The PDK used here is ASAP7 with modified .lib files: the timing, capacitance and power values were changed, while the .lef, .gds and wire RC files are unchanged. All results below are for the modified .lib, and differ from what the original PDK gives.

`src/rtl/mem_stage_lsu.sv`:
```
// MEM pipeline stage load/store unit.
// Issues one data-memory access per memory instruction, stalls upstream
// stages while it waits for dmem_ack, aborts after TIMEOUT wait cycles,
// and registers the MEM/WB outputs.
module mem_stage_lsu #(
    parameter int unsigned TIMEOUT = 255
) (
    input  logic        clk,
    input  logic        rst,

    input  logic        in_valid,
    input  logic [1:0]  crt_wb_in,
    input  logic [4:0]  crt_mem_in,
    input  logic [31:0] alu_result_in,
    input  logic [31:0] dato_b_in,
    input  logic [4:0]  rd_in,

    output logic        stall_out,

    output logic        dmem_req,
    output logic        dmem_we,
    output logic [31:0] dmem_addr,
    output logic [3:0]  dmem_be,
    output logic [31:0] dmem_wdata,
    input  logic        dmem_ack,
    input  logic [31:0] dmem_rdata,

    output logic        out_valid,
    output logic [1:0]  crt_wb_out,
    output logic [31:0] mem_data_out,
    output logic [31:0] alu_result_out,
    output logic [4:0]  rd_out,
    output logic        misalign_out,
    output logic        bus_err_out
);

    localparam int unsigned CW = (TIMEOUT < 1) ? 1 : $clog2(TIMEOUT + 1);
    localparam logic [CW-1:0] TO_CNT = CW'(TIMEOUT);

    typedef enum logic {
        IDLE,
        ACCESS
    } state_t;

    state_t         state;
    logic [CW-1:0]  cnt;

    // Operation latched on entry to ACCESS
    logic           op_we_q;
    logic [2:0]     op_f3_q;
    logic [1:0]     op_lo_q;
    logic [1:0]     op_wb_q;
    logic [31:0]    op_alu_q;
    logic [4:0]     op_rd_q;

    // Decoded incoming instruction
    logic           mem_read;
    logic           mem_write;
    logic [2:0]     funct3;
    logic           is_mem;
    logic           misaligned;
    logic [3:0]     be_calc;
    logic [31:0]    wdata_calc;
    logic [31:0]    load_data;
    logic [31:0]    lane;

    // Decode control field, alignment check and store lane/byte-enable setup
    always_comb begin
        mem_read   = crt_mem_in[0];
        mem_write  = crt_mem_in[1];
        funct3     = crt_mem_in[4:2];
        is_mem     = mem_read | mem_write;
        misaligned = 1'b0;
        be_calc    = 4'b1111;
        wdata_calc = '0;
        case (funct3[1:0])
            2'b00:   misaligned = 1'b0;
            2'b01:   misaligned = alu_result_in[0];
            default: misaligned = (alu_result_in[1:0] != 2'b00);
        endcase
        // Read+write together is treated as a write
        if (mem_write) begin
            case (funct3[1:0])
                2'b00: begin
                    be_calc    = 4'b0001 << alu_result_in[1:0];
                    wdata_calc = {4{dato_b_in[7:0]}};
                end
                2'b01: begin
                    be_calc    = 4'b0011 << {alu_result_in[1], 1'b0};
                    wdata_calc = {2{dato_b_in[15:0]}};
                end
                default: begin
                    be_calc    = 4'b1111;
                    wdata_calc = dato_b_in;
                end
            endcase
        end
    end

    // Load lane selection and sign/zero extension from the returned word
    always_comb begin
        lane      = dmem_rdata >> {op_lo_q, 3'b000};
        load_data = dmem_rdata;
        case (op_f3_q)
            3'b000:  load_data = {{24{lane[7]}}, lane[7:0]};
            3'b100:  load_data = {24'h000000, lane[7:0]};
            3'b001:  load_data = {{16{lane[15]}}, lane[15:0]};
            3'b101:  load_data = {16'h0000, lane[15:0]};
            default: load_data = dmem_rdata;
        endcase
    end

    // Stall and bus strobes derived from state and current inputs
    always_comb begin
        dmem_req  = (state == ACCESS);
        dmem_we   = (state == ACCESS) && op_we_q;
        stall_out = 1'b0;
        if (!rst) begin
            if (state == IDLE)
                stall_out = in_valid && is_mem && !misaligned;
            else
                stall_out = !dmem_ack && (cnt != TO_CNT);
        end
    end

    // FSM, memory request registers and MEM/WB output registers
    always_ff @(posedge clk) begin
        if (rst) begin
            state          <= IDLE;
            cnt            <= '0;
            op_we_q        <= 1'b0;
            op_f3_q        <= '0;
            op_lo_q        <= '0;
            op_wb_q        <= '0;
            op_alu_q       <= '0;
            op_rd_q        <= '0;
            dmem_addr      <= '0;
            dmem_be        <= '0;
            dmem_wdata     <= '0;
            out_valid      <= 1'b0;
            crt_wb_out     <= '0;
            mem_data_out   <= '0;
            alu_result_out <= '0;
            rd_out         <= '0;
            misalign_out   <= 1'b0;
            bus_err_out    <= 1'b0;
        end else begin
            out_valid <= 1'b0;
            case (state)
                IDLE: begin
                    if (in_valid) begin
                        if (!is_mem) begin
                            out_valid      <= 1'b1;
                            crt_wb_out     <= crt_wb_in;
                            alu_result_out <= alu_result_in;
                            rd_out         <= rd_in;
                            mem_data_out   <= '0;
                            misalign_out   <= 1'b0;
                            bus_err_out    <= 1'b0;
                        end else if (misaligned) begin
                            out_valid      <= 1'b1;
                            crt_wb_out     <= '0;
                            alu_result_out <= alu_result_in;
                            rd_out         <= rd_in;
                            mem_data_out   <= '0;
                            misalign_out   <= 1'b1;
                            bus_err_out    <= 1'b0;
                        end else begin
                            op_we_q    <= mem_write;
                            op_f3_q    <= funct3;
                            op_lo_q    <= alu_result_in[1:0];
                            op_wb_q    <= crt_wb_in;
                            op_alu_q   <= alu_result_in;
                            op_rd_q    <= rd_in;
                            dmem_addr  <= {alu_result_in[31:2], 2'b00};
                            dmem_be    <= be_calc;
                            dmem_wdata <= wdata_calc;
                            cnt        <= '0;
                            state      <= ACCESS;
                        end
                    end
                end
                ACCESS: begin
                    // Ack takes priority over a coincident timeout
                    if (dmem_ack) begin
                        out_valid      <= 1'b1;
                        crt_wb_out     <= op_wb_q;
                        alu_result_out <= op_alu_q;
                        rd_out         <= op_rd_q;
                        mem_data_out   <= op_we_q ? '0 : load_data;
                        misalign_out   <= 1'b0;
                        bus_err_out    <= 1'b0;
                        state          <= IDLE;
                    end else if (cnt == TO_CNT) begin
                        out_valid      <= 1'b1;
                        crt_wb_out     <= '0;
                        alu_result_out <= op_alu_q;
                        rd_out         <= op_rd_q;
                        mem_data_out   <= '0;
                        misalign_out   <= 1'b0;
                        bus_err_out    <= 1'b1;
                        state          <= IDLE;
                    end else begin
                        cnt <= cnt + 1'b1;
                    end
                end
                default: state <= IDLE;
            endcase
        end
    end

endmodule

```
`config.mk`:
```
export PLATFORM = asap7
export DESIGN_NAME = mem_stage_lsu
export DESIGN_NICKNAME = d
export VERILOG_FILES = /design/src/rtl/mem_stage_lsu.sv
export SDC_FILE = /design/constraint.sdc
export NUM_CORES = 1
export LEC_CHECK = 0
export BUFFER_PORTS_ARGS = -buffer_cell BUFx2_ASAP7_75t_R
export CAP_MARGIN = 40
export CORE_MARGIN = 1.5
export CORE_UTILIZATION = 45
export CORNER = TC
export CTS_CLUSTER_DIAMETER = 25
export DETAILED_ROUTE_END_ITERATION = 7
export PLACE_DENSITY = 0.71
export SLEW_MARGIN = 5
export SYNTH_ARGS = -nofsm -noshare
export SYNTH_HDL_FRONTEND = slang
export SYNTH_SLANG_ARGS = --single-unit
export TC_NLDM_LIB_FILES = /design/modified/asap7sc7p5t_AO_RVT_TT_nldm_211120.lib /design/modified/asap7sc7p5t_INVBUF_RVT_TT_nldm_220122.lib /design/modified/asap7sc7p5t_OA_RVT_TT_nldm_211120.lib /design/modified/asap7sc7p5t_SIMPLE_RVT_TT_nldm_211120.lib /design/modified/asap7sc7p5t_SEQ_RVT_TT_nldm_220123.lib
```
`constraint.sdc`:
```
# times in ps, capacitances in fF
create_clock -name clk -period 380 [get_ports clk]
set_input_delay 38 -clock clk [delete_from_list [all_inputs] [get_ports clk]]
set_output_delay 38 -clock clk [all_outputs]
set_load 1 [all_outputs]
```
`asap7_excerpts/config.mk`:
```
# From asap7/config.mk (excerpt)
# A value set with ?= is a default, which the design's own settings replace.
export DONT_USE_CELLS          = *x1p*_ASAP7* *xp*_ASAP7*
export DONT_USE_CELLS          += SDF* ICG*
export MIN_ROUTING_LAYER       ?= M2
export MIN_CLK_ROUTING_LAYER   ?= M4
export MAX_ROUTING_LAYER       ?= M7
```
`asap7_excerpts/tech.lef`:
```
# From asap7/lef/asap7_tech_1x_201209.lef (excerpt)
LAYER M2
  TYPE ROUTING ;
  DIRECTION HORIZONTAL ;
  WIDTH 0.018 ;
  PITCH 0.045 0.036 ;
END M2
LAYER M3
  TYPE ROUTING ;
  DIRECTION VERTICAL ;
  PITCH 0.036 ;
  WIDTH 0.018 ;
END M3
LAYER M4
  TYPE ROUTING ;
  DIRECTION HORIZONTAL ;
  PITCH 0.048 ;
  WIDTH 0.024 ;
END M4
LAYER M5
  TYPE ROUTING ;
  DIRECTION VERTICAL ;
  PITCH 0.048 ;
  WIDTH 0.024 ;
END M5
LAYER M6
  TYPE ROUTING ;
  DIRECTION HORIZONTAL ;
  PITCH 0.064 ;
  WIDTH 0.032 ;
END M6
LAYER M7
  TYPE ROUTING ;
  DIRECTION VERTICAL ;
  PITCH 0.064 ;
  WIDTH 0.032 ;
  TYPE ROUTING ;
  DIRECTION VERTICAL ;
END M7
# From asap7/lef/asap7sc7p5t_28_R_1x_220121a.lef (excerpt)
SITE asap7sc7p5t
  CLASS CORE ;
  SIZE 0.054 BY 0.270 ;
END asap7sc7p5t
```
`asap7_excerpts/setRC.tcl`:
```
# From asap7/setRC.tcl (excerpt)
# Resistance in kohm and capacitance in fF, per um of wire. Final timing uses extracted values instead.
set_layer_rc -layer M2 -resistance 4.62311E-02 -capacitance 1.84542E-01
set_layer_rc -layer M3 -resistance 3.63251E-02 -capacitance 1.53955E-01
set_layer_rc -layer M4 -resistance 2.03083E-02 -capacitance 1.89434E-01
set_layer_rc -layer M5 -resistance 1.93005E-02 -capacitance 1.71593E-01
set_layer_rc -layer M6 -resistance 1.18619E-02 -capacitance 1.76146E-01
set_layer_rc -layer M7 -resistance 1.25311E-02 -capacitance 1.47030E-01
set_wire_rc -signal -resistance 3.23151E-02 -capacitance 1.73323E-01
set_wire_rc -clock -resistance 5.13971E-02 -capacitance 1.44549E-01
```
`asap7_excerpts/modified/cells.lib`:
```
/* Modified .lib (not the original ASAP7 values) */
/* Excerpt of the modified library that the flow read. Cells: for some kinds of gate, the type with
   the most instances after synthesis (run 1). Some cells of the worst setup path after synthesis
   (run 1) are included. Delay tables are given for some arcs of that path, cut to the rows and
   columns near its slews and loads. Of an arc's conditions, only those that set its delay on the
   path are kept. Further tables are examples, with their first few index points only. Units and
   nominal conditions, the same in each file, are given once. Other cells, attributes and tables are
   omitted. */
/* /design/modified/asap7sc7p5t_AO_RVT_TT_nldm_211120.lib (modified) */
library (asap7sc7p5t_AO_RVT_TT_nldm_211120) {
  delay_model : table_lookup;
  capacitive_load_unit (1,ff);
  leakage_power_unit : "1pW";
  time_unit : "1ps";
  voltage_unit : "1V";
  nom_voltage : 0.7;
  lu_table_template (delay_template_7x7_x1) {
    variable_1 : input_net_transition;
    variable_2 : total_output_net_capacitance;
  }
  cell (AO21x1_ASAP7_75t_R) {
    area : 0.08748;
    leakage_power () {
      value : 69.1598;
    }
    pin (Y) {
      direction : output;
      function : "(A1 * A2) + (B)";
      max_capacitance : 46.08;
    }
    pin (A1) {
      direction : input;
      capacitance : 0.389217;
    }
    pin (A2) {
      direction : input;
      capacitance : 0.399014;
    }
    pin (B) {
      direction : input;
      capacitance : 0.399516;
    }
  }
  cell (AOI221x1_ASAP7_75t_R) {
    area : 0.20412;
    pin (Y) {
      direction : output;
      function : "(!A1 * !B1 * !C) + (!A1 * !B2 * !C) + (!A2 * !B1 * !C) + (!A2 * !B2 * !C)";
      max_capacitance : 46.08;
      timing () {
        related_pin : "C";
        timing_sense : negative_unate;
        timing_type : combinational;
        when : "(A1 * !A2 * B1 * !B2)";
        cell_fall (delay_template_7x7_x1) {
          index_1 ("20, 40");
          index_2 ("0.72, 1.44");
          values ( \
            "16.3538, 20.6408", \
            "21.644, 27.3472" \
          );
        }
      }
    }
    pin (A1) {
      direction : input;
      capacitance : 0.617594;
    }
    pin (A2) {
      direction : input;
      capacitance : 0.584823;
    }
    pin (B1) {
      direction : input;
      capacitance : 0.617372;
    }
    pin (B2) {
      direction : input;
      capacitance : 0.588773;
    }
    pin (C) {
      direction : input;
      capacitance : 0.608478;
    }
  }
}
/* /design/modified/asap7sc7p5t_INVBUF_RVT_TT_nldm_220122.lib (modified) */
library (asap7sc7p5t_INVBUF_RVT_TT_nldm_211120) {
  lu_table_template (delay_template_7x7_x1) {
    variable_1 : input_net_transition;
    variable_2 : total_output_net_capacitance;
  }
  power_lut_template (power_template_7x7_x1) {
    variable_1 : input_transition_time;
    variable_2 : total_output_net_capacitance;
  }
  cell (BUFx2_ASAP7_75t_R) {
    area : 0.0729;
    leakage_power () {
      value : 87.3126;
    }
    pin (Y) {
      direction : output;
      function : "A";
      max_capacitance : 92.16;
      timing () {
        related_pin : "A";
        timing_sense : positive_unate;
        timing_type : combinational;
        cell_fall (delay_template_7x7_x1) {
          index_1 ("10, 20, 40, 80");
          index_2 ("2.88, 5.76");
          values ( \
            "29.4954, 36.1799", \
            "34.0603, 40.6597", \
            "42.4454, 49.1562", \
            "54.0318, 61.088" \
          );
        }
      }
      internal_power () {
        related_pin : "A";
        rise_power (power_template_7x7_x1) {
          index_1 ("5, 10, 20");
          index_2 ("1.44, 2.88");
          values ( \
            "0.165103, 0.172999", \
            "0.161641, 0.168881", \
            "0.154433, 0.159055" \
          );
        }
      }
    }
    pin (A) {
      direction : input;
      capacitance : 0.368653;
    }
  }
  cell (BUFx3_ASAP7_75t_R) {
    area : 0.08748;
    pin (Y) {
      direction : output;
      function : "A";
      max_capacitance : 92.16;
      timing () {
        related_pin : "A";
        timing_sense : positive_unate;
        timing_type : combinational;
        cell_rise (delay_template_7x7_x1) {
          index_1 ("40, 80, 160");
          index_2 ("5.76, 11.52");
          values ( \
            "41.0585, 51.0896", \
            "50.2388, 60.2776", \
            "62.6925, 72.7541" \
          );
        }
      }
    }
    pin (A) {
      direction : input;
      capacitance : 0.434417;
    }
  }
  cell (INVx1_ASAP7_75t_R) {
    area : 0.04374;
    leakage_power () {
      value : 34.788;
    }
    pin (Y) {
      direction : output;
      function : "!A";
      max_capacitance : 46.08;
      timing () {
        related_pin : "A";
        timing_sense : negative_unate;
        timing_type : combinational;
        cell_fall (delay_template_7x7_x1) {
          index_1 ("40, 80");
          index_2 ("0.72, 1.44");
          values ( \
            "18.9747, 25.4863", \
            "24.8212, 33.9166" \
          );
        }
      }
    }
    pin (A) {
      direction : input;
      capacitance : 0.446348;
    }
  }
}
/* /design/modified/asap7sc7p5t_OA_RVT_TT_nldm_211120.lib (modified) */
library (asap7sc7p5t_OA_RVT_TT_nldm_211120) {
  lu_table_template (delay_template_7x7_x1) {
    variable_1 : input_net_transition;
    variable_2 : total_output_net_capacitance;
  }
  power_lut_template (power_template_7x7_x1) {
    variable_1 : input_transition_time;
    variable_2 : total_output_net_capacitance;
  }
  cell (OAI22x1_ASAP7_75t_R) {
    area : 0.1458;
    leakage_power () {
      value : 86.2126;
    }
    pin (Y) {
      direction : output;
      function : "(!A1 * !A2) + (!B1 * !B2)";
      max_capacitance : 46.08;
      timing () {
        related_pin : "B2";
        timing_sense : negative_unate;
        timing_type : combinational;
        when : "(A1 * A2 * !B1)";
        cell_rise (delay_template_7x7_x1) {
          index_1 ("20, 40, 80");
          index_2 ("0.72, 1.44, 2.88");
          values ( \
            "19.6158, 22.9851, 29.5118", \
            "25.5303, 29.8519, 37.323", \
            "33.7038, 39.3514, 49.3034" \
          );
        }
      }
      internal_power () {
        related_pin : "B2";
        when : "(!A1 * A2 * !B1)";
        rise_power (power_template_7x7_x1) {
          index_1 ("5, 10, 20");
          index_2 ("0.72, 1.44, 2.88");
          values ( \
            "0.428826, 0.429762, 0.431501", \
            "0.422037, 0.422201, 0.426879", \
            "0.416319, 0.418579, 0.42149" \
          );
        }
      }
    }
    pin (A1) {
      direction : input;
      capacitance : 0.738486;
    }
    pin (A2) {
      direction : input;
      capacitance : 0.833658;
    }
    pin (B1) {
      direction : input;
      capacitance : 0.675336;
    }
    pin (B2) {
      direction : input;
      capacitance : 0.774035;
    }
  }
}
/* /design/modified/asap7sc7p5t_SIMPLE_RVT_TT_nldm_211120.lib (modified) */
library (asap7sc7p5t_SIMPLE_RVT_TT_nldm_211120) {
  lu_table_template (delay_template_7x7_x1) {
    variable_1 : input_net_transition;
    variable_2 : total_output_net_capacitance;
  }
  cell (AND2x2_ASAP7_75t_R) {
    area : 0.08748;
    leakage_power () {
      value : 74.893;
    }
    pin (Y) {
      direction : output;
      function : "(A * B)";
      max_capacitance : 92.16;
      timing () {
        related_pin : "A";
        timing_sense : positive_unate;
        timing_type : combinational;
        cell_rise (delay_template_7x7_x1) {
          index_1 ("5, 10, 20");
          index_2 ("1.44, 2.88, 5.76");
          values ( \
            "23.9384, 28.3526, 36.0218", \
            "25.4305, 29.8314, 37.5302", \
            "28.2745, 32.6678, 40.347" \
          );
        }
      }
    }
    pin (A) {
      direction : input;
      capacitance : 0.396327;
    }
    pin (B) {
      direction : input;
      capacitance : 0.431584;
    }
  }
  cell (NAND2x1_ASAP7_75t_R) {
    area : 0.08748;
    leakage_power () {
      value : 51.0919;
    }
    pin (Y) {
      direction : output;
      function : "(!A) + (!B)";
      max_capacitance : 46.08;
      timing () {
        related_pin : "A";
        timing_sense : negative_unate;
        timing_type : combinational;
        cell_rise (delay_template_7x7_x1) {
          index_1 ("5, 10");
          index_2 ("0.72, 1.44, 2.88");
          values ( \
            "19.924, 25.6153, 36.7158", \
            "23.2176, 29.0957, 40.1591" \
          );
        }
      }
    }
    pin (A) {
      direction : input;
      capacitance : 0.980281;
    }
    pin (B) {
      direction : input;
      capacitance : 0.980428;
    }
  }
  cell (NOR2x1_ASAP7_75t_R) {
    area : 0.08748;
    leakage_power () {
      value : 51.6996;
    }
    pin (Y) {
      direction : output;
      function : "(!A * !B)";
      max_capacitance : 46.08;
    }
    pin (A) {
      direction : input;
      capacitance : 0.720979;
    }
    pin (B) {
      direction : input;
      capacitance : 0.73237;
    }
  }
  cell (NOR3x2_ASAP7_75t_R) {
    area : 0.2916;
    pin (Y) {
      direction : output;
      function : "(!A * !B * !C)";
      max_capacitance : 92.16;
      timing () {
        related_pin : "A";
        timing_sense : negative_unate;
        timing_type : combinational;
        cell_rise (delay_template_7x7_x1) {
          index_1 ("20, 40");
          index_2 ("2.88, 5.76, 11.52");
          values ( \
            "27.9259, 37.736, 57.1277", \
            "34.8078, 47.1735, 67.0156" \
          );
        }
      }
    }
    pin (A) {
      direction : input;
      capacitance : 1.91725;
    }
    pin (B) {
      direction : input;
      capacitance : 1.87498;
    }
    pin (C) {
      direction : input;
      capacitance : 1.72964;
    }
  }
  cell (OR2x2_ASAP7_75t_R) {
    area : 0.08748;
    leakage_power () {
      value : 84.1042;
    }
    pin (Y) {
      direction : output;
      function : "(A) + (B)";
      max_capacitance : 92.16;
      timing () {
        related_pin : "A";
        timing_sense : positive_unate;
        timing_type : combinational;
        cell_rise (delay_template_7x7_x1) {
          index_1 ("5, 10, 20");
          index_2 ("1.44, 2.88");
          values ( \
            "18.877, 22.3191", \
            "20.6769, 24.1353", \
            "24.1125, 27.5262" \
          );
        }
      }
    }
    pin (A) {
      direction : input;
      capacitance : 0.369903;
    }
    pin (B) {
      direction : input;
      capacitance : 0.380158;
    }
  }
  cell (TIELOx1_ASAP7_75t_R) {
    area : 0.04374;
    leakage_power () {
      value : 1.10925;
    }
    pin (L) {
      direction : output;
      function : "0";
    }
  }
  cell (XOR2x2_ASAP7_75t_R) {
    area : 0.16038;
    leakage_power () {
      value : 253.653;
    }
    pin (Y) {
      direction : output;
      function : "(A * !B) + (!A * B)";
      max_capacitance : 92.16;
      timing () {
        related_pin : "A";
        timing_sense : positive_unate;
        timing_type : combinational;
        when : "!B";
        cell_rise (delay_template_7x7_x1) {
          index_1 ("5, 10");
          index_2 ("1.44, 2.88");
          values ( \
            "25.981, 30.3872", \
            "27.3415, 31.7448" \
          );
        }
      }
    }
    pin (A) {
      direction : input;
      capacitance : 0.90242;
    }
    pin (B) {
      direction : input;
      capacitance : 0.95259;
    }
  }
}
/* /design/modified/asap7sc7p5t_SEQ_RVT_TT_nldm_220123.lib (modified) */
library (asap7sc7p5t_SEQ_RVT_TT_nldm_220123) {
  lu_table_template (delay_template_7x7) {
    variable_1 : input_net_transition;
    variable_2 : total_output_net_capacitance;
  }
  power_lut_template (passive_power_template_7x1) {
    variable_1 : input_transition_time;
  }
  cell (DFFHQNx1_ASAP7_75t_R) {
    area : 0.2916;
    leakage_power () {
      value : 124.058;
    }
    pin (QN) {
      direction : output;
      function : "IQN";
      max_capacitance : 46.08;
      timing () {
        related_pin : "CLK";
        timing_sense : non_unate;
        timing_type : rising_edge;
        cell_rise (delay_template_7x7) {
          index_1 ("5, 10, 20");
          index_2 ("2.88, 5.76, 11.52");
          values ( \
            "94.3179, 115.344, 152.687", \
            "97.0559, 118.079, 155.422", \
            "102.205, 123.23, 160.572" \
          );
        }
      }
    }
    pin (CLK) {
      direction : input;
      capacitance : 0.43201;
      internal_power () {
        when : "(!D * !QN)";
        fall_power (passive_power_template_7x1) {
          index_1 ("5, 10, 20");
          values ( \
            "0.476285, 0.473436, 0.46854" \
          );
        }
      }
    }
    pin (D) {
      direction : input;
      capacitance : 0.508528;
    }
    ff (IQN,IQNN) {
      clocked_on : "CLK";
      next_state : "!D";
    }
  }
}
```
The following results are with the modified .lib, not the original.
### The excerpt's cells in the synthesized netlist (run 1)

Cells by type
* INVx1: number 183, total area 8.004 um^2
* DFFHQNx1: number 162, total area 47.239 um^2
* BUFx2: number 150, total area 10.935 um^2
* OAI22x1: number 73, total area 10.643 um^2
* NAND2x1: number 64, total area 5.599 um^2
* AO21x1: number 47, total area 4.112 um^2
* OR2x2: number 40, total area 3.499 um^2
* AND2x2: number 37, total area 3.237 um^2
* BUFx3: number 22, total area 1.925 um^2
* AOI221x1: number 7, total area 1.429 um^2
* NOR2x1: number 7, total area 0.612 um^2
* XOR2x2: number 3, total area 0.481 um^2
* NOR3x2: number 1, total area 0.292 um^2
* TIELOx1: number 1, total area 0.044 um^2
* types not in the excerpt (16): number 237, total area 27.731 um^2
* total: number 1034, total area 125.782 um^2

### Slew, load and delay along the worst setup path after synthesis (run 1)

OpenSTA, ideal clock, no wires.

* kind: register -> register
* launch clock arrival: 0.0 ps

Arc by arc
* DFFHQNx1: arc CLK -> QN, edges rise -> rise, input transition 0.0 ps, load 3.22 fF, cell delay 94.1 ps, arrival at the output 94.1 ps
* INVx1: arc A -> Y, edges rise -> fall, input transition 63.1 ps, load 0.81 fF, cell delay 23.4 ps, arrival at the output 117.5 ps
* BUFx2: arc A -> Y, edges fall -> fall, input transition 26.8 ps, load 2.91 fF, cell delay 37.0 ps, arrival at the output 154.4 ps
* OA211x2: arc C -> Y, edges fall -> fall, input transition 18.8 ps, load 2.32 fF, cell delay 51.2 ps, arrival at the output 205.7 ps
* NOR3x2: arc A -> Y, edges fall -> rise, input transition 21.6 ps, load 3.30 fF, cell delay 29.9 ps, arrival at the output 235.6 ps
* BUFx3: arc A -> Y, edges rise -> rise, input transition 41.4 ps, load 6.07 fF, cell delay 41.9 ps, arrival at the output 277.5 ps
* AOI221x1: arc C -> Y, edges rise -> fall, input transition 28.6 ps, load 0.76 fF, cell delay 18.9 ps, arrival at the output 296.4 ps
* OAI22x1: arc B2 -> Y, edges fall -> rise, input transition 31.6 ps, load 0.51 fF, cell delay 21.9 ps, arrival at the output 318.3 ps

* data arrival time: 318.3 ps
* data required time: 349.2 ps
* path slack: 30.8 ps

The following results are with the modified .lib, not the original.
==> results of run 1 <==
report_power, final:
group          internal [W]  leakage [nW]  switching (W)
clock              0.000197          4.20       0.000179
combinational      0.000138          60.3       0.000116
sequential         0.000450          19.5      0.0000125
total              0.000785          84.0       0.000307
sequential cells by signal (all words and copies together) (netlist names):
register and count:
alu_result_out 32, bus_err_out 1, cnt 8, crt_wb_out 2, dmem_addr 1, dmem_be 4, dmem_req 1, dmem_wdata 32
mem_data_out 32, misalign_out 1, op_alu_q 30, op_f3_q 3, op_lo_q 1, op_rd_q 5, op_wb_q 2, op_we_q 1
out_valid 1, rd_out 5
timing repair:
item	4_1_cts	5_1_grt
setup endpoints to repair	1	17
gates resized for setup	6	5
setup buffers	5	2
gates cloned	0	1
hold buffers	159	7
pin swaps	4	2
endpoints found under the hold margin	144	11
cell type report:
cell class	count	area (µm²)
Fill cell	1389	119
Clock buffer	21	3.72
Sequential cell	162	47.3
Clock inverter	9	1.52
Tap cell	122	3.56
Inverter	183	8.05
Tie cell	2	0.0875
Multi-Input combinational cell	501	55.8
Timing Repair Buffer	458	36.2
per-layer routing:
layer / GRT usage, % / routed length [µm] / share of wire, % / up-vias
M4: 4.52 / 402 / 13 / 148
M2: 20.8 / 1150 / 36 / 5324
M3: 18.4 / 1460 / 46 / 717
M1: - / - / - / 3922
M7: 0 / 0 / 0 / -
M5: 3.09 / 146 / 4.6 / 0
M6: 0 / 0 / 0 / 0
path summary, 6_finish.rpt:
| kind | startpoint | endpoint | depth (start not counted) |
|---|---|---|---|
| max | cnt[4]$_SDFFE_PP0P_ | stall_out | 5 |
| min | dmem_rdata[2] | mem_data_out[2]$_SDFFE_PP0P_ | 5 |
| min reg2reg | bus_err_out$_SDFFE_PP0P_ | bus_err_out$_SDFFE_PP0P_ | 1 |
| max reg2reg | dmem_req$_SDFF_PP0_ | mem_data_out[2]$_SDFFE_PP0P_ | 6 |
kinds of logic (layout without fill, tap and decap cells):
logic type,Yosys count,in the layout
AO/OA/AOI/OAI,319,319
XOR/XNOR,3,3
buffers and inverters,370,671
flip-flops,162,162
other,1,2
AND/OR/NAND/NOR,179,179
placed cells by master (no fill, tap or decap), drive strengths merged, types with 18 or more instances in the layout:
| master | count |
|---|---|
| DFFHQN | 162 |
| NAND2 | 65 |
| AO32 | 29 |
| INV | 189 |
| OA21 | 59 |
| AND2 | 37 |
| OR2 | 40 |
| AOI211 | 18 |
| AO21 | 47 |
| BUF | 479 |
| OA211 | 70 |
| OAI22 | 73 |
through the flow:
step	instance area (µm²)	hold slack (ps)	setup TNS (ps)	total power, W
3_5_place_dp	137	67.5	0	0.000700
5_1_grt	156	0.125	-46.1	0.00113
4_1_cts	155	0.809	-34.6	0.00110
3_3_place_gp	137	66.2	0	0.000698
6_report	156	4.12	-30.0	0.00109
2_1_floorplan	126	45.7	0	0.000650
critical path, stage by stage, from the launching register on:
cell and delay, ps:
DFFHQNx1_ASAP7_75t_R 88, OR5x1_ASAP7_75t_R 64, OAI21x1_ASAP7_75t_R 37, NAND2x2_ASAP7_75t_R 29
AND2x2_ASAP7_75t_R 33, BUFx6f_ASAP7_75t_R 22
==> qor.json, run 1 <==
{
  "outcome": {
    "status": "finished, violations left",
    "violations": "negative setup slack"
  },
  "worst_setup_path": {
    "cp-end-kind": "output port",
    "critical_path_arrival_ps": 372,
    "critPathRequiredTime_ps": 342,
    "startpoint_kind_of_the_worst_setup_timing_path": "flop",
    "ff2ff_setup_slack_ps": 12,
    "worstSetupPathType": "flop to output port",
    "critPathMaxFanout": 5
  },
  "drt": {
    "routed_via_density": 6.93,
    "detail-route-antenna-nets": 0,
    "post_drt_wl_per_cell_um": 2.16,
    "remaining_design_rule_violation_count": 0,
    "detailedRoute.firstPassIterationCount": 4,
    "routed-via-count": 10100,
    "drt_iter0_markers": 241,
    "postRouteWirelength_mm": 3.15
  },
  "placement": {
    "dp_slack_ps": 26.6,
    "detailedPlacementHpwl_mm": 2.20,
    "finalWeightedCongestion": 0.554,
    "numPortBuffers": 254,
    "post-place-cells": 1254
  },
  "floorplanning": {
    "initial_utilization_pct": 45.8,
    "die_area_um2": 389,
    "coreArea_um2": 275,
    "chipWidth_um": 19.7,
    "core.rowCount": 61,
    "die_h_um": 19.7,
    "io-pin-count": 257
  },
  "sta": {
    "final-setup-viol-count": 1,
    "post_route_setup_slack_ps": -30.0,
    "finalClockSkew_ps": 6.30,
    "final-hold-violation-count": 0,
    "achievable-frequency_ghz": 2.44,
    "grt_setup_unrepaired": "true",
    "timing_max_transition_violations_final": 0,
    "min_period_over_period_pct": 108,
    "worst_pin_slew_ps": 157,
    "slew_headroom_pct": 50.8,
    "time_the_worst_path_needs_with_i_o_delays_and_setup_ps": 410
  },
  "power": {
    "power.density_nw_per_um2": 6990,
    "power_leakage_nw": 84.0,
    "worst_ir_drop_vdd_mv": 2.99
  },
  "cts": {
    "cts_buffer_depth": 2,
    "ctsRootBufferMaster": "BUFx4_ASAP7_75t_R",
    "tritoncts": "built",
    "clk-insertion-delay-late_ps": 98,
    "clk_pin_slew_worst_paths_ps": 20,
    "numClockSinks": 162,
    "htree_num_levels": 4,
    "numCtsBuffers": 17
  },
  "layout": {
    "finalNonFillerCells": 1458,
    "drive_above_1_share_pct": 53.1,
    "layout.nets": 1437,
    "antenna_cells_inserted": 0,
    "finish.utilization_pct": 56.8,
    "syn_to_final_growth_pct": 24.2
  },
  "grt": {
    "grt_pass1_vias": 9365,
    "grt_pass1_wl_mm": 4.83,
    "globalRouteTotalUtil_pct": 9.53,
    "global_route.overflow_total": 0,
    "grt_max_degree": 75
  },
  "synth": {
    "largest_cells_by_area_after_synthesis": "DFFHQNx1_ASAP7_75t_R 38%, BUFx2_ASAP7_75t_R 8.7%, OAI22x1_ASAP7_75t_R 8.5%",
    "synth_fa_ha_area_share_pct": 0,
    "combinational_family_with_the_most_area_after_synthesis": "compound AO/OA/AOI/OAI gates",
    "asyncSetResetFlopFracSynth_pct": 0,
    "synth.lib_cells_used.distinct": 30,
    "synth-compound-area-share_pct": 30.9,
    "synth_area_per_cell_um2": 0.122,
    "ys_top_cells_by_count": "183 x INVx1_ASAP7_75t_R, 162 x DFFHQNx1_ASAP7_75t_R, 150 x BUFx2_ASAP7_75t_R, 73 x OAI22x1_ASAP7_75t_R, 70 x OA211x2_ASAP7_75t_R",
    "mappedNetlistArea_um2": 126,
    "postSynthRegisterBits": 162,
    "largest_area_contributor_in_the_netlist": "DFFHQNx1_ASAP7_75t_R",
    "synth_xor_xnor_area_share_pct": 0.383,
    "ys_seq_area_share_pct": 37.6,
    "yosysMostFrequentCell": "INVx1_ASAP7_75t_R",
    "post_synth_and_or_nand_nor_area_fraction_pct": 12.9,
    "synth_top_cell_area_share_pct": 37.6,
    "syn_inst": 1034,
    "yosys_warnings": 1,
    "ys_dominant_reg_cell": "DFFHQNx1_ASAP7_75t_R"
  },
  "min_path": {
    "hold_path_class": "input port to flop"
  },
  "flow_run": {
    "drv_cap": 0
  }
}
(Power assumes the default switching activity.)
==> inputs of run 2 (changes only) <==
--- a/config.mk
+++ b/config.mk
@@ -13,8 +13,10 @@
 export CTS_CLUSTER_DIAMETER = 25
 export DETAILED_ROUTE_END_ITERATION = 7
 export PLACE_DENSITY = 0.71
+export SETUP_SLACK_MARGIN = 40.0
 export SLEW_MARGIN = 5
 export SYNTH_ARGS = -nofsm -noshare
 export SYNTH_HDL_FRONTEND = slang
 export SYNTH_SLANG_ARGS = --single-unit
 export TC_NLDM_LIB_FILES = /design/modified/asap7sc7p5t_AO_RVT_TT_nldm_211120.lib /design/modified/asap7sc7p5t_INVBUF_RVT_TT_nldm_220122.lib /design/modified/asap7sc7p5t_OA_RVT_TT_nldm_211120.lib /design/modified/asap7sc7p5t_SIMPLE_RVT_TT_nldm_211120.lib /design/modified/asap7sc7p5t_SEQ_RVT_TT_nldm_220123.lib
+export TNS_END_PERCENT = 5
The following results are with the modified .lib, not the original.
==> run 2 against run 1 <==
  * The run still ends with negative setup slack unresolved
  * Hold slack improved by 1.9 ps
  * Die area unchanged
  * Sequential power barely moved
  * Clock-buffer cell count down 3
  * Utilization up 1.2 points
  * Critical path depth up 1
  * Combinational power rose by 3%
  * Largest power group unchanged
==> qor.json, run 2 (synthesis gave the netlist of run 1 again) <==
{
  "outcome": {
    "status": "finished, violations left",
    "violations": "negative setup slack"
  },
  "power": {
    "switching_share_pct": 29.5,
    "power_leakage_nw": 88.0,
    "power_report.internal_total_w": 0.000785,
    "p_sw_w": 0.000329,
    "finalPower_w": 0.00111,
    "power.density_nw_per_um2": 6990,
    "worst_ir_drop_vdd_mv": 3.17,
    "power.share.combinational_pct": 23.4,
    "clockPowerShare_pct": 35.2,
    "power_frac_seq_pct": 41.5
  },
  "sta": {
    "achievable-frequency_ghz": 2.37,
    "final-hold-violation-count": 0,
    "post_route_setup_slack_ps": -41.2,
    "worst_pin_slew_ps": 154,
    "timing_max_transition_violations_final": 0,
    "min_period_over_period_pct": 111,
    "final-setup-viol-count": 46,
    "slew_headroom_pct": 52.0,
    "finalClockSkew_ps": 6.00,
    "grt_setup_unrepaired": "true",
    "time_the_worst_path_needs_with_i_o_delays_and_setup_ps": 421
  },
  "drt": {
    "postRouteWirelength_mm": 3.32,
    "detail-route-antenna-nets": 0,
    "routed-via-count": 10200,
    "remaining_design_rule_violation_count": 0,
    "post_drt_wl_per_cell_um": 2.27,
    "routed_via_density": 6.96,
    "detailedRoute.firstPassIterationCount": 4,
    "drt_iter0_markers": 238
  },
  "cts": {
    "cts_buffer_depth": 2,
    "numCtsBuffers": 17,
    "ctsRootBufferMaster": "BUFx4_ASAP7_75t_R",
    "tritoncts": "built",
    "htree_num_levels": 4,
    "numClockSinks": 162,
    "clk-insertion-delay-late_ps": 98,
    "clk_pin_slew_worst_paths_ps": 22
  },
  "worst_setup_path": {
    "critical_path_arrival_ps": 383,
    "launch_point_of_the_worst_path": "dmem_req$_SDFF_PP0_",
    "count_of_cells_along_the_worst_register_to_register_path": 8,
    "rr_endpoint": "dmem_wdata[26]$_SDFFE_PP0P_",
    "critPathRequiredTime_ps": 342,
    "startpoint_kind_of_the_worst_setup_timing_path": "flop",
    "reg2reg_from": "dmem_req$_SDFF_PP0_",
    "ff2ff_setup_slack_ps": -11,
    "worstSetupPathType": "flop to output port",
    "cp-end-kind": "output port",
    "critPathMaxFanout": 4
  },
  "floorplanning": {
    "chipWidth_um": 19.7,
    "coreArea_um2": 275,
    "initial_utilization_pct": 45.8,
    "core.rowCount": 61,
    "die_h_um": 19.7,
    "io-pin-count": 257,
    "die_area_um2": 389
  },
  "grt": {
    "global_route.overflow_total": 0,
    "grt_pass1_wl_mm": 4.99,
    "grt_max_degree": 45,
    "globalRouteTotalUtil_pct": 10.0,
    "grt_pass1_vias": 9497
  },
  "placement": {
    "detailedPlacementHpwl_mm": 2.19,
    "numPortBuffers": 254,
    "post-place-cells": 1252,
    "dp_slack_ps": 6.97,
    "finalWeightedCongestion": 0.558
  },
  "layout": {
    "most_common_library_cell_in_the_layout_ignoring_fill_and_taps": "BUFx2_ASAP7_75t_R",
    "syn_to_final_growth_pct": 26.7,
    "antenna_cells_inserted": 0,
    "finalNonFillerCells": 1461,
    "drive_above_1_share_pct": 53.5,
    "layout.nets": 1438,
    "largest_registers": "alu_result_out: 32 flops, dmem_wdata: 32 flops, mem_data_out: 32 flops",
    "commonest_cells_after_routing_fill_and_taps_aside": "417 x BUFx2_ASAP7_75t_R, 179 x INVx1_ASAP7_75t_R, 160 x DFFHQNx1_ASAP7_75t_R"
  },
  "min_path": {
    "whs_endpoint": "alu_result_out[20]$_SDFFE_PP0P_",
    "min-delay-start": "alu_result_in[20]",
    "hold_path_class": "input port to flop",
    "hold_path_depth": 5
  },
  "flow_run": {
    "drv_cap": 0
  }
}
## run 2: changes by cell type in the layout (fill, tap and decap cells not counted), moves of 2 or more
cell	before	now
INVx5_ASAP7_75t_R	2	5
BUFx12f_ASAP7_75t_R	0	10
BUFx3_ASAP7_75t_R	6	2
NAND2x2_ASAP7_75t_R	2	6
BUFx6f_ASAP7_75t_R	38	26
CKINVDCx8_ASAP7_75t_R	0	3
BUFx8_ASAP7_75t_R	0	3
BUFx16f_ASAP7_75t_R	0	2
INVx1_ASAP7_75t_R	181	179
INVx4_ASAP7_75t_R	2	0
NAND2x1_ASAP7_75t_R	63	59
## run 2: worst max-delay path, cell delays in order, from the launching register on
cell and delay, ps:
DFFHQNx3_ASAP7_75t_R 116, BUFx6f_ASAP7_75t_R 36, NOR2x2_ASAP7_75t_R 20, OAI21x1_ASAP7_75t_R 26, NAND2x2_ASAP7_75t_R 36, AND2x2_ASAP7_75t_R 31
BUFx6f_ASAP7_75t_R 20
## run 2: per-layer routing
layer,track usage (%),vias to the layer above,wire (µm)
M6,0,0,0
M1,-,3926,-
M5,2.52,0,114
M7,0,-,0
M4,4.75,142,463
M3,20.0,752,1570
M2,21.8,5342,1170
## run 2: repair_timing
item / 4_1_cts / 5_1_grt
hold buffers: 157 / 9
pin swaps: 163 / 5
setup buffers: 5 / 3
hold endpoints to repair: 144 / 13
setup endpoints to repair: 101 / 157
gates resized for setup: 40 / 5
gates cloned: 3 / 0
## run 2: worst max path at each step
stage	end	slack [ps]	cells past startpoint
finish	stall_out	-41	6
detailed placement	alu_result_out[1]$_SDFFE_PP0P_	7	6
CTS	stall_out	-41	6
global route	stall_out	-60	6
floorplan	mem_data_out[12]$_SDFFE_PP0P_	41	7
global placement	alu_result_out[1]$_SDFFE_PP0P_	10	6
## run 2: cell type report
| class | count | area [µm²] |
|---|---|---|
| clock buffer | 18 | 3.46 |
| clock inverter | 14 | 2.68 |
| fill | 1365 | 115 |
| inverter | 183 | 8.16 |
| multi-input combinational | 501 | 56.1 |
| sequential | 162 | 47.3 |
| tap | 122 | 3.56 |
| tie | 2 | 0.0875 |
| timing repair buffer | 459 | 38.1 |
## run 2: power by group through the flow
| stage | clock (W) | combinational [W] | sequential (W) |
|---|---|---|---|
| floorplan | 0 | 0.000175 | 0.000477 |
| global placement | 0 | 0.000219 | 0.000478 |
| detailed placement | 0 | 0.000220 | 0.000479 |
| CTS | 0.000395 | 0.000257 | 0.000462 |
| global route | 0.000412 | 0.000275 | 0.000463 |
| finish | 0.000392 | 0.000261 | 0.000462 |
## run 2: per-stage QoR
stage	hold slack (ps)	util (%)	cell area [µm²]	setup TNS [ps]
3_3_place_gp	65.9	49.9	137	0
2_1_floorplan	45.2	-	126	0
5_1_grt	0.0399	58.0	159	-582
6_report	6.05	58.0	159	-290
3_5_place_dp	66.3	49.9	137	0
4_1_cts	0.584	57.6	158	-54.1
